===== src/rtl/instr_sequencer.sv =====
// Program sequencer: holds a 16-word program buffer and issues one instruction
// per accepted cycle to the datapath, with stall, single-step and abort control.
module instr_sequencer #(
  parameter int IW    = 9,
  parameter int DEPTH = 16,
  parameter int AW    = 4
) (
  input  logic          clk,
  input  logic          rst_n,
  input  logic          load_en,
  input  logic [AW-1:0] load_addr,
  input  logic [IW-1:0] load_instr,
  input  logic [AW:0]   prog_len,
  input  logic          start,
  input  logic          abort,
  input  logic          step_mode,
  input  logic          step,
  input  logic          stall,
  output logic [IW-1:0] instr_out,
  output logic          instr_valid,
  output logic [AW-1:0] pc,
  output logic          busy,
  output logic          done,
  output logic          load_err
);

  typedef enum logic [1:0] {S_IDLE, S_RUN, S_DONE} state_t;

  state_t        state_q, state_d;
  logic [AW-1:0] pc_q, pc_d;
  logic [AW:0]   len_q, len_d;
  logic [IW-1:0] instr_q, instr_d;
  logic          vld_q, vld_d;
  logic          lerr_q, lerr_d;
  logic          wr_en;
  logic          last;

  logic [IW-1:0] mem [DEPTH];

  // len_q is never zero while in RUN, so len_q-1 cannot underflow there.
  assign last = ({1'b0, pc_q} == (len_q - (AW+1)'(1)));

  always_comb begin
    state_d = state_q;
    pc_d    = pc_q;
    len_d   = len_q;
    instr_d = instr_q;
    vld_d   = 1'b0;
    lerr_d  = lerr_q;
    wr_en   = 1'b0;

    case (state_q)
      S_IDLE, S_DONE: begin
        if (load_en) begin
          wr_en = 1'b1;
          if (state_q == S_DONE) state_d = S_IDLE;
        end else if (start && !abort) begin
          len_d   = prog_len;
          pc_d    = '0;
          lerr_d  = 1'b0;
          state_d = (prog_len == '0) ? S_DONE : S_RUN;
        end
      end
      S_RUN: begin
        if (load_en) lerr_d = 1'b1;
        if (!abort && !stall && (!step_mode || step)) begin
          instr_d = mem[pc_q];
          vld_d   = 1'b1;
          if (last) begin
            pc_d    = '0;
            state_d = S_DONE;
          end else begin
            pc_d = pc_q + AW'(1);
          end
        end
      end
      default: state_d = S_IDLE;
    endcase

    // Abort overrides everything but leaves the last issued word on instr_out.
    if (abort) begin
      state_d = S_IDLE;
      pc_d    = '0;
      vld_d   = 1'b0;
    end
  end

  always_ff @(posedge clk or negedge rst_n) begin
    if (!rst_n) begin
      state_q <= S_IDLE;
      pc_q    <= '0;
      len_q   <= '0;
      instr_q <= '0;
      vld_q   <= 1'b0;
      lerr_q  <= 1'b0;
    end else begin
      state_q <= state_d;
      pc_q    <= pc_d;
      len_q   <= len_d;
      instr_q <= instr_d;
      vld_q   <= vld_d;
      lerr_q  <= lerr_d;
    end
  end

  always_ff @(posedge clk) begin
    if (wr_en) mem[load_addr] <= load_instr;
  end

  assign instr_out   = instr_q;
  assign instr_valid = vld_q;
  assign pc          = pc_q;
  assign busy        = (state_q == S_RUN);
  assign done        = (state_q == S_DONE);
  assign load_err    = lerr_q;

endmodule


===== config.mk =====
export PLATFORM = asap7
export DESIGN_NAME = instr_sequencer
export DESIGN_NICKNAME = d
export VERILOG_FILES = /design/src/rtl/instr_sequencer.sv
export SDC_FILE = /design/constraint.sdc
export NUM_CORES = 1
export LEC_CHECK = 0
export BUFFER_PORTS_ARGS = -buffer_cell BUFx2_ASAP7_75t_R
export CORE_UTILIZATION = 57
export CORNER = BC
export CTS_BUF_LIST = BUFx8_ASAP7_75t_R BUFx16f_ASAP7_75t_R
export DETAILED_ROUTE_END_ITERATION = 10
export PLACE_DENSITY = 0.75
export SLEW_MARGIN = 20
export SYNTH_ARGS = -nofsm -noshare
export SYNTH_HDL_FRONTEND = slang
export SYNTH_SLANG_ARGS = --single-unit

===== constraint.sdc =====
# times in ps, capacitances in fF
create_clock -name clk -period 210 [get_ports clk]
set_clock_uncertainty 5 [all_clocks]
set_input_delay 42 -clock clk [delete_from_list [all_inputs] [get_ports clk]]
set_output_delay 42 -clock clk [all_outputs]
set_load 1 [all_outputs]

Word-level counts from Yosys, hierarchy flattened. Memories as Yosys holds them, arrays and structs flattened. A register that Yosys moved wholly into a read port is not among the register bits. Cells that the tools add are included.

Bits of input ports: 26. Bits in registers: 13. RAM bits: 144. Word-level logic and storage cells: 64. Memories: 1.

Memories: mem (words 16, bits a word 9, read ports 1, clocked after memory_dff 1, wr ports 1, line 38) `logic [IW-1:0] mem [DEPTH];`.

$add $sub $neg: 2. Reductions and logical operators: 18. Multiplexer cells: 25. Equality and inequality tests: 12. Bitwise gates (word level): 1.

Operators with widths (count): 4-bit 2-to-1 mux (5); 2-bit 2-to-1 mux (7); 4-bit AND reduction (3); 1-bit 2-to-1 mux (10); 4-bit inequality test (second input constant) (2); 4-bit one-hot mux with 2 select lines (1); 2-bit inequality test (second input constant) (3); 3-bit by 2-bit inequality test with 1-bit output (second input constant) (2); 3-bit inequality test (second input constant) (2); 4-bit by 5-bit == test with 1-bit output (1); 5-bit zero test (1); 5-bit by 1-bit subtractor with 5-bit output (second input constant) (1); 4-bit by 1-bit adder with 4-bit output (second input constant) (1); 1-bit zero test (4); 2-bit one-hot mux with 2 select lines (1); 1-bit logical AND (3); 3-bit AND reduction (1); 3-bit nonzero test (1); 2-bit by 1-bit == test with 1-bit output (second input constant) (1); 2-bit == test (second input constant) (1); 2-bit zero test (1); 1-bit one-hot mux with 2 select lines (1); 2-bit AND reduction (1); 2-bit nonzero test (1); other kinds (3) (3).

Depth between registers and ports, before layout. Gate-level depths: netlist of run 1.

Word-level depth: 6. Gate-level depth with buffers: 7.

Worst setup path before layout of run 1. Ideal clock, no wire load.

Path type: reg-to-reg. Start point: register pc_q[0] (netlist: pc[0]). End point: register pc_q[2] (netlist: pc[2]). Data arrival time: 186.4 ps. Path buffers: 1. Slack: 3.9 ps. Stages on the path, launching flop included: 7. Clock period less this slack: 206.1 ps. Library setup time: 14.7 ps. Path through: DFFASRHQNx1 > BUFx4f > OA211x2 > OAI22x1 > AO211x2 > AND3x1 > AO211x2.

Cells in the longest elaborated chain, start to end: 5. Elaborated cells between the ends (all ways): 6. Classes of those cells: add/sub (1); eq/ne (1); mux (4).

Ends and longest elaborated chain: from (decl) (line 30) `logic [AW-1:0] pc_q, pc_d;`; from (signal assigned) (line 98) `pc_q <= pc_d;`; 4-bit by 1-bit adder with 4-bit output or 4-bit by 5-bit == test with 1-bit output (tied branches) (line 73, 41); 4-bit 2-to-1 mux (*) (line 69) `if (last) begin`; 4-bit 2-to-1 mux (*) (line 66) `if (!abort && !stall && (!step_mode || step)) begin`; 4-bit one-hot mux with 2 select lines (*) (line 52) `case (state_q)`; 4-bit 2-to-1 mux (*) (line 81) `if (abort) begin`.

Every way passes the cells marked *; elsewhere a longest branch is shown, timed or not. The select of a mux whose other input is x is not followed. A chain may end at the register's enable or synchronous reset.

Worst setup path after layout of run 1.
Start point: register pc_q[1] (netlist: pc[1]). End point: register pc_q[2] (netlist: pc[2]).

Same word-level chain as after synthesis.

==> flow_metrics.env, run 1 <==
export IMPL_status="finished, violations left"
export IMPL_violations="setup timing"
export IMPL_worst_path_buf_inv=1
export IMPL_hp_class="input pin to flop"
export IMPL_cts_sinks=166
export IMPL_synth_area_leaders="DFFHQNx1 36%, NAND2x1 11%, OA21x2 8.8%, DFFASRHQNx1 7.1%, OA211x2 7.0%"
export IMPL_rows=52
export IMPL_die_y_um=16.4
export IMPL_max_clock_path_buffers=2
export IMPL_endpoint_kind="flop"
export IMPL_crit_required_ps=247
export IMPL_coreArea_um2=201
export IMPL_cts_root_buffer="BUFx8"
export IMPL_powerDensity_nw_per_um2=34800
export IMPL_clk_latency_ps=62
export IMPL_crit_top_cell="AO211x2"
export IMPL_drt_pre_antenna_iters=4
export IMPL_n_antenna_cell=0
export IMPL_path_class="flop to flop"
export IMPL_grt_pass1_vias=7172
export IMPL_drive_gt1_frac=0.343
export IMPL_drcViolationCount=0
export IMPL_rsz0062_at_grt="yes"
export IMPL_cts_tree="built"
export IMPL_start_util=0.586
export IMPL_yosys_area_top_type="DFFHQNx1"
export IMPL_maxSlewHeadroom=0.743
export IMPL_via_per_inst=7.37
export IMPL_p_leak_uw=0.0872
export IMPL_setup_viol=10
export IMPL_slew_violations=0
export IMPL_ir_worst_vdd_v=0.0114
export IMPL_grtUsageTotal=0.109
export IMPL_path_max_fanout=5
export IMPL_netlist_area_um2=118
export IMPL_first_iter_violations=170
export IMPL_syn_inst=927
export IMPL_cp_cell_sequence="BUFx3 > AND2x4 > OA211x2 > OAI22x1 > AO211x2 > AND3x4 > AO211x2"
export IMPL_ant_nets=0
export IMPL_overflow=0
export IMPL_yosys_register_bits=166
export IMPL_fin_crit_sh=1.02
export IMPL_fin_ws_ps=-3.87
export IMPL_syn_avg_cell_area_um2=0.127
export IMPL_cts_buffers=17
export IMPL_fillCellCount=1035
export IMPL_yosysUniqueCellTypes=32
export IMPL_cap_violations=0
export IMPL_critical_path_top_delay_family="compound AO/OA/AOI/OAI gates"
export IMPL_die_area_um2=268
export IMPL_io_pins=43
export IMPL_clk_pin_slew_ps=12
export IMPL_slowest_delay_ps=49
export IMPL_htreeDepth=4
export IMPL_dpl_worst_slack_ps=-1.08
export IMPL_yosys_warnings=1
export IMPL_min_period_ps=214
export IMPL_fp_dieW_um=16.4
export IMPL_tightest_slew_ps=82.2
export IMPL_gp_congestion=0.583
export IMPL_cp_slowest_cell="DFFASRHQNx1"
export IMPL_port_buffers=42
export IMPL_cp_start_kind="flop"
export IMPL_syn2layout_area_growth_pct=13.5
export IMPL_finalNetCount=1021
export IMPL_yosysTopAreaCellShare=0.357
export IMPL_wl_per_cell_um=2.17
export IMPL_routed_via_count=8184
export IMPL_grt_pass1_wl_mm=3.68
export IMPL_hold_violations=0
export IMPL_worst_endpoint_arrival_ps=251
export IMPL_report_power_total_uw=4650
export IMPL_yosysSeqAreaShare=0.427
export IMPL_dp_hpwl_mm=1.55
export IMPL_max_freq_mhz=4680
export IMPL_grt_max_degree=42
export IMPL_totalWireLength_mm=2.41
[state kept, by name (all words and copies together), names as in the netlist]
signal and cells:
mem 144, instr_out 9, len_q 5, pc 4
state_q 2, instr_valid 1, load_err 1
[layer usage]
layer / wire (µm) / global-route usage / part of all wire / up-vias
M4: 264 / 0.0297 / 0.11 / 35
M2: 969 / 0.274 / 0.40 / 4451
M7: 0 / 0 / 0 / -
M1: - / - / - / 3201
M5: 25 / 0.0161 / 0.010 / 0
M3: 1150 / 0.214 / 0.48 / 497
M6: 0 / 0 / 0 / 0
[per-stage QoR]
step                      TNS, ps  std cells   util  hold WS, ps  cell area [µm²]
after floorplan                 0        948      -         20.1              119
after global placement          0       1060  0.614         39.0              123
after CTS                   -15.8       1105  0.657        0.238              132
after detailed placement    -1.08       1060  0.614         38.9              123
after global routing        -65.3       1111  0.665         1.42              134
final                       -19.4       1111  0.665        0.987              134
[cell type report]
type	count	area, µm²	share of cell area
clock buffers	22	6.62	0.0495
clock inverters	9	0.539	0.00404
inverters	90	4.04	0.0302
multi-input cells	600	58.3	0.436
flip-flops and latches	166	50.3	0.377
well taps	104	3.03	0.0227
tie cells	22	0.962	0.00720
repair buffers	98	9.84	0.0736
[power by group]
part	leakage, µW	internal (µW)	switching, µW	total [µW]
clock	0.00696	911	513	1420
sequential	0.0235	1740	252	2000
combinational	0.0567	756	477	1230
[cells by family after synthesis]
kind of cell    after synthesis  share of synthesized area
compound gates              281                      0.247
xor+xnor                      2                    0.00272
fa+ha+maj                     1                    0.00111
buf+inv                     160                     0.0826
flops                       166                      0.427
other cells                   1                   0.000371
simple gates                316                      0.239
[what timing repair did]
action / 4_1_cts / 5_1_grt
setup buffers: 5 / 3
pin swaps: 1 / 17
hold buffers: 9 / 0
gates cloned: 0 / 3
hold endpoints to repair: 28 / 0
setup endpoints to repair: 8 / 17
resized for setup: 8 / 20
[synth_stat cells]
master,n
OAI22x1,2
DFFHQNx1,144
OAI21x1,10
AND2x2,25
BUFx3,23
BUFx6f,1
XOR2x2,2
INVx3,1
BUFx4f,5
OA21x2,101
AO32x1,1
DFFASRHQNx1,22
AO221x1,1
OA211x2,71
NOR2x2,1
INVx1,87
AO21x1,90
TIEHIx1,1
BUFx2,41
NOR2x1,70
NAND2x2,3
AO211x2,2
OR5x1,2
INVx2,2
NAND2x1,143
AO22x1,1
AND3x1,10
MAJx2,1
AND4x1,16
OR3x1,46
OA22x2,1
AOI21x1,1
[cell usage in the layout, fill, tap and decap left out, drive strengths merged, types with 2 or more instances in the layout]
| cell | instances |
|---|---|
| OAI22 | 2 |
| AO21 | 90 |
| INV | 99 |
| AO211 | 2 |
| NOR2 | 71 |
| OA21 | 101 |
| AND3 | 10 |
| OR5 | 2 |
| TIEHI | 22 |
| OA211 | 71 |
| OR3 | 46 |
| XOR2 | 2 |
| BUF | 120 |
| AND4 | 16 |
| NAND2 | 146 |
| DFFHQN | 144 |
| DFFASRHQN | 22 |
| AND2 | 25 |
| OAI21 | 10 |
[final timing paths]
path	slack [ps]	to	startpoint	cells past startpoint
worst max-delay path	-4	pc[2]	pc[1]	7
worst min-delay path	1	load_err	load_en	2
worst max register to register	-4	pc[2]	pc[1]	7
worst min register to register	40	mem[12][3]	mem[12][3]	2
max in group asynchronous	148	state_q[0]	rst_n	4
min in group asynchronous	7	pc[1]	rst_n	3
[worst register-to-register path: cells and delay by family (launching register included)]
kind | cells | stage delay (ps)
simple gates | 2 | 38
buf+inv | 1 | 23
flops | 1 | 49
compound gates | 4 | 82
(Power assumes the default switching activity.)
==> run 2: changes to the inputs <==
Settings changed: ABC_AREA from default to 1.
==> run 2 against run 1 <==
Effect of this change:
- non-clock buffer count increased by 4
- cell area increased by 3.5%
- combinational power increased by 27%
- highest routed layer unchanged
- critical endpoint is now instr_out[6]
- final cell count increased by 6.4%
- the run still ends with setup timing unresolved
- global-route usage about the same
- critical path type unchanged
- wire length increased by 3.9%
- via count increased by 2.1%
==> flow_metrics.env, run 2 <==
export IMPL_status="finished, violations left"
export IMPL_violations="setup timing"
export IMPL_min_period_ps=211
export IMPL_setup_tns_ps=-1.35
export IMPL_worst_endpoint_arrival_ps=249
export IMPL_endpoint_kind="flop"
export IMPL_powerDensity_nw_per_um2=36200
export IMPL_dp_hpwl_mm=1.69
export IMPL_max_freq_mhz=4740
export IMPL_cap_violations=0
export IMPL_yosysUniqueCellTypes=30
export IMPL_die_y_um=16.6
export IMPL_cts_root_buffer="BUFx8"
export IMPL_n_antenna_cell=0
export IMPL_cts_tree="built"
export IMPL_wl_per_cell_um=2.12
export IMPL_netlist_area_um2=122
export IMPL_p_sw_frac=0.295
export IMPL_cts_sinks=166
export IMPL_cp_start_kind="flop"
export IMPL_async_reset_ff_frac=0.133
export IMPL_die_area_um2=277
export IMPL_yosys_area_top_type="DFFHQNx1"
export IMPL_slew_violations=0
export IMPL_hp_class="input pin to asynchronous set/reset pin"
export IMPL_m4_length_um=210
export IMPL_dpl_worst_slack_ps=10.6
export IMPL_fillCellCount=1122
export IMPL_grt_pass1_vias=7455
export IMPL_seq_power_share=0.396
export IMPL_ir_worst_vdd_v=0.0111
export IMPL_cts_buffers=17
export IMPL_start_util=0.585
export IMPL_worstRegToRegCells=9
export IMPL_drt_pre_antenna_iters=4
export IMPL_syn_inst=983
export IMPL_worst_r2r_startpoint="pc[0]"
export IMPL_layout_commonest_cell="AO21x1"
export IMPL_setup_viol=2
export IMPL_tightest_slew_ps=88.9
export IMPL_largest_reg_flops=144
export IMPL_cp_cell_sequence="INVx2 > BUFx6f > BUFx12f > OA21x2 > OA21x2 > NOR2x1 > AOI21x1 > AOI21x1 > AOI21x1"
export IMPL_maxSlewHeadroom=0.722
export IMPL_rsz0062_at_grt="yes"
export IMPL_crit_top_cell="AOI21x1"
export IMPL_m2_length_um=988
export IMPL_rows=53
export IMPL_routed_wl_m3_mm=1.25
export IMPL_comb_power_share=0.311
export IMPL_switchingPower_uw=1480
export IMPL_path_max_fanout=29
export IMPL_fin_crit_sh=1.00
export IMPL_yosys_register_bits=166
export IMPL_internal_power_uw=3530
export IMPL_htreeDepth=4
export IMPL_p_leak_uw=0.0858
export IMPL_m4_usage=0.0205
export IMPL_grtUsagem2=0.261
export IMPL_top_register="mem"
export IMPL_final_area_um2=138
export IMPL_max_clock_path_buffers=2
export IMPL_routed_via_count=8353
export IMPL_top_usage_layer="M2"
export IMPL_rrSetupSlack_ps=-1
export IMPL_grtUsageTotal=0.110
export IMPL_path_class="flop to flop"
export IMPL_yosysTopAreaCellShare=0.344
export IMPL_synth_most_common_cell="AO21x1"
export IMPL_via_per_inst=7.07
export IMPL_io_pins=43
export IMPL_fin_ws_ps=-0.976
export IMPL_port_buffers=42
export IMPL_yosys_top_cells_count="152 x AO21x1, 144 x DFFHQNx1, 128 x INVx1, 128 x OA21x2, 126 x NOR2x1"
export IMPL_slowest_delay_ps=50
export IMPL_post_route_util=0.663
export IMPL_hold_violations=0
export IMPL_clk_latency_ps=61
export IMPL_cp_slowest_cell="DFFASRHQNx1"
export IMPL_grt_max_degree=30
export IMPL_fp_dieW_um=16.6
export IMPL_place_area_um2=128
export IMPL_yosysSeqAreaShare=0.413
export IMPL_gp_congestion=0.579
export IMPL_overflow=0
export IMPL_crit_required_ps=248
export IMPL_ant_nets=0
export IMPL_synthFlopType="DFFHQNx1"
export IMPL_syn2layout_area_growth_pct=13.4
export IMPL_final_cell_mix="152 x AO21x1, 144 x DFFHQNx1, 128 x OA21x2"
export IMPL_clk_pin_slew_ps=12
export IMPL_synth_area_leaders="DFFHQNx1 34%, AO21x1 11%, OA21x2 11%, NOR2x1 9.0%, NAND2x1 7.0%"
export IMPL_use_m3=0.226
export IMPL_syn_avg_cell_area_um2=0.124
export IMPL_yosys_warnings=1
export IMPL_finalNetCount=1089
export IMPL_totalWireLength_mm=2.50
export IMPL_grt_pass1_wl_mm=3.86
export IMPL_coreArea_um2=209
export IMPL_drive_gt1_frac=0.284
export IMPL_first_iter_violations=157
export IMPL_drcViolationCount=0
export IMPL_pwr_share_clk=0.293
export IMPL_fin_worst_hold_slack_ps=1.55
export IMPL_r2r_end="instr_out[6]"
run 2: cell count changes in the layout (fill, tap and decap cells not counted), sizes merged, moves of 16 or more:
cell,before,now
AO21,90,152
OA211,71,10
NOR2,71,128
OR3,46,0
INV,99,142
NAND2,146,112
AOI21,1,30
OA21,101,128
AND2,25,6
AND4,16,0
run 2: final cells by class:
class                           count  area (µm²)  share of cell area
Tap cell                          106        3.09              0.0223
Inverter                          132        5.88              0.0425
Clock inverter                     11        1.18             0.00854
Multi-Input combinational cell    622        60.7               0.439
Tie cell                           22       0.962             0.00696
Timing Repair Buffer              102        9.78              0.0707
Sequential cell                   166        50.3               0.364
Clock buffer                       21        6.44              0.0466
run 2: worst max path at each step:
| stage | from | end | slack [ps] | cells after the start |
|---|---|---|---|---|
| final | pc[0] | instr_out[6] | -1 | 9 |
| after floorplan | len_q[2] | pc[3] | 10 | 9 |
| after global placement | load_en | mem[0][1] | 11 | 7 |
| after CTS | state_q[0] | busy | 0.08 | 4 |
| after detailed placement | len_q[1] | pc[3] | 11 | 9 |
| after global routing | pc[0] | instr_out[6] | -6 | 9 |
run 2: cells by family after synthesis:
family                    after synthesis  synth area share
AOI/OAI and AO/OA                     352             0.287
other                                   1          0.000359
and+or+nand+nor                       265             0.204
DFF                                   166             0.413
buffers and inverters                 194            0.0896
xor gates and xnor gates                5           0.00657
run 2: power groups by stage:
stage,Sequential [µW],Clock [µW],Combinational [µW]
6_report,1980,1470,1560
3_3_place_gp,2010,0,1470
3_5_place_dp,2020,0,1480
4_1_cts,1980,1470,1510
2_1_floorplan,2000,0,1310
5_1_grt,2000,1510,1620
run 2: timing repair:
action / CTS / global route
endpoints found under the setup margin: 3 / 14
endpoints found under the hold margin: 29 / 4
pin swaps: 0 / 9
setup buffers: 2 / 13
gates cloned: 1 / 1
resized for setup: 8 / 11
hold buffers: 5 / 2
run 2: routing by layer:
metal  share of wire  up-vias
M2              0.39     4556
M7                 0        -
M4             0.084       54
M5             0.020        0
M1                 -     3303
M6                 0        0
M3              0.50      440
run 2: worst max-delay path, delay by kind of cell (launching register included):
family,cells,cell delay [ps]
and+or+nand+nor,1,10
DFF,1,50
AOI/OAI and AO/OA,5,70
buffers and inverters,3,50
run 2: stage by stage:
| step | cells | power, µW |
|---|---|---|
| after global placement | 1126 | 3490 |
| after CTS | 1166 | 4960 |
| final | 1182 | 5010 |
| after detailed placement | 1126 | 3500 |
| after floorplan | 1004 | 3300 |
| after global routing | 1182 | 5130 |
==> run 3: changes to the inputs <==
Settings changed: CORE_UTILIZATION 57 to 52, PLACE_DENSITY 0.75 to 0.69, REMOVE_ABC_BUFFERS from default to 1.
==> run 3 against run 2 <==
Effect of this change:
- the flow still finishes with violations (setup timing)
- fmax is 0.45% higher
- core utilization down 4.6 points
- via count increased by 1.0%
- hold slack got worse by 1.2 ps
- die area rose by 8.4%
- global-route usage decreased by 0.89 points
- cell area up 3.0%
- combinational power hardly changed
- register-to-register slack about the same
- flip-flop and latch count unchanged
- worst setup slack better by 0.94 ps
==> flow_metrics.env, run 3 (synthesis results as in run 2) <==
export IMPL_status="finished, violations left"
export IMPL_violations="setup timing"
export IMPL_layout_commonest_cell="AO21x1"
export IMPL_totalWireLength_mm=2.53
export IMPL_hold_depth=2
export IMPL_max_freq_mhz=4760
export IMPL_largest_reg_flops=144
export IMPL_hold_violations=0
export IMPL_tightest_slew_ps=87.2
export IMPL_fin_crit_sh=1.00
export IMPL_worst_r2r_startpoint="pc[0]"
export IMPL_ant_nets=0
export IMPL_cts_tree="built"
export IMPL_path_max_fanout=63
export IMPL_fillCellCount=1221
export IMPL_first_iter_violations=101
export IMPL_hp_class="input pin to flop"
export IMPL_clk_latency_ps=62
export IMPL_cap_violations=0
export IMPL_hold_start="load_instr[2]"
export IMPL_rsz0062_at_grt="yes"
export IMPL_grt_pass1_vias=7512
export IMPL_worst_hold_path_endpoint="mem[15][2]"
export IMPL_worst_endpoint_arrival_ps=249
export IMPL_gp_congestion=0.561
export IMPL_slew_violations=0
export IMPL_io_pins=43
export IMPL_port_buffers=42
export IMPL_min_period_ps=210
export IMPL_drcViolationCount=0
export IMPL_crit_required_ps=249
export IMPL_htreeDepth=4
export IMPL_overflow=0
export IMPL_routed_via_count=8437
export IMPL_coreArea_um2=231
export IMPL_wl_per_cell_um=2.09
export IMPL_path_class="flop to flop"
export IMPL_report_power_total_uw=5040
export IMPL_rows=56
export IMPL_grtUsageTotal=0.101
export IMPL_grt_pass1_wl_mm=3.87
export IMPL_drt_pre_antenna_iters=4
export IMPL_grt_max_degree=64
export IMPL_p_leak_uw=0.0899
export IMPL_fin_ws_ps=-0.0321
export IMPL_drive_gt1_frac=0.298
export IMPL_endpoint_kind="flop"
export IMPL_cts_sinks=166
export IMPL_setup_viol=1
export IMPL_finalNetCount=1108
export IMPL_worstRegToRegCells=6
export IMPL_r2r_end="instr_out[7]"
export IMPL_die_area_um2=300
export IMPL_via_per_inst=6.99
export IMPL_dp_hpwl_mm=1.64
export IMPL_fin_worst_hold_slack_ps=0.338
export IMPL_cts_buffers=17
export IMPL_cts_root_buffer="BUFx8"
export IMPL_seq_area_um2=50.3
export IMPL_die_y_um=17.3
export IMPL_rrSetupSlack_ps=-0.03
export IMPL_n_antenna_cell=0
export IMPL_start_util=0.528
export IMPL_maxSlewHeadroom=0.727
export IMPL_top_register="mem"
export IMPL_setup_tns_ps=-0.0321
export IMPL_multi_input_area_um2=60.8
export IMPL_syn2layout_area_growth_pct=16.8
export IMPL_fp_dieW_um=17.3
export IMPL_final_cell_mix="152 x AO21x1, 144 x DFFHQNx1, 128 x OA21x2"
export IMPL_ir_worst_vdd_v=0.0112
export IMPL_clk_pin_slew_ps=13
export IMPL_dpl_worst_slack_ps=10.1
export IMPL_cp_start_kind="flop"
export IMPL_post_route_util=0.617
export IMPL_powerDensity_nw_per_um2=35300
export IMPL_max_clock_path_buffers=2
run 3: worst max-delay path: stages (launching register included):
cell,delay (ps)
DFFASRHQNx1,48
BUFx10,30
AO21x1,29
AO21x1,16
AO21x1,15
AO21x1,19
AOI21x1,9
run 3: worst max-delay path by stage:
stage                         to     start  slack [ps]
floorplan           instr_out[8]     pc[0]        -225
global placement           pc[3]  len_q[1]          12
detailed placement  instr_out[0]     pc[0]          10
CTS                        pc[2]     pc[2]        0.06
global route        instr_out[7]     pc[0]          -8
finish              instr_out[7]     pc[0]       -0.03
run 3: repair_timing:
action                                  in CTS  in global routing
endpoints found under the setup margin       5                 32
cloned                                       0                  3
hold buffers                                 8                  5
setup buffers                                3                 22
endpoints found under the hold margin       47                  5
pin swaps                                    0                 13
resized for setup                           12                 11
run 3: per-stage QoR:
stage                     instances  cell area, µm²
final                          1207             143
after global routing           1207             143
after CTS                      1177             139
after detailed placement       1134             129
after global placement         1134             129
after floorplan                 942             118
run 3: power breakdown:
group,internal (µW),switching [µW],total [µW]
Clock,877,633,1510
Sequential,1800,183,1980
Combinational,819,726,1550
Total,3490,1540,5040
run 3: metal layers:
layer	vias to the layer above	wire, µm	global-route usage
M6	0	0	0
M3	378	1170	0.196
M4	40	201	0.0182
M5	0	38	0.0203
M1	3342	-	-
M7	-	0	0
M2	4677	1120	0.259
run 3: cell type report:
| class | instances | share of cell area |
|---|---|---|
| tie cells | 22 | 0.00675 |
| clock inverters | 13 | 0.0241 |
| inverters | 132 | 0.0414 |
| repair buffers | 120 | 0.0836 |
| flip-flops and latches | 166 | 0.353 |
| multi-input cells | 623 | 0.426 |
| clock buffers | 19 | 0.0417 |
| well taps | 112 | 0.0229 |
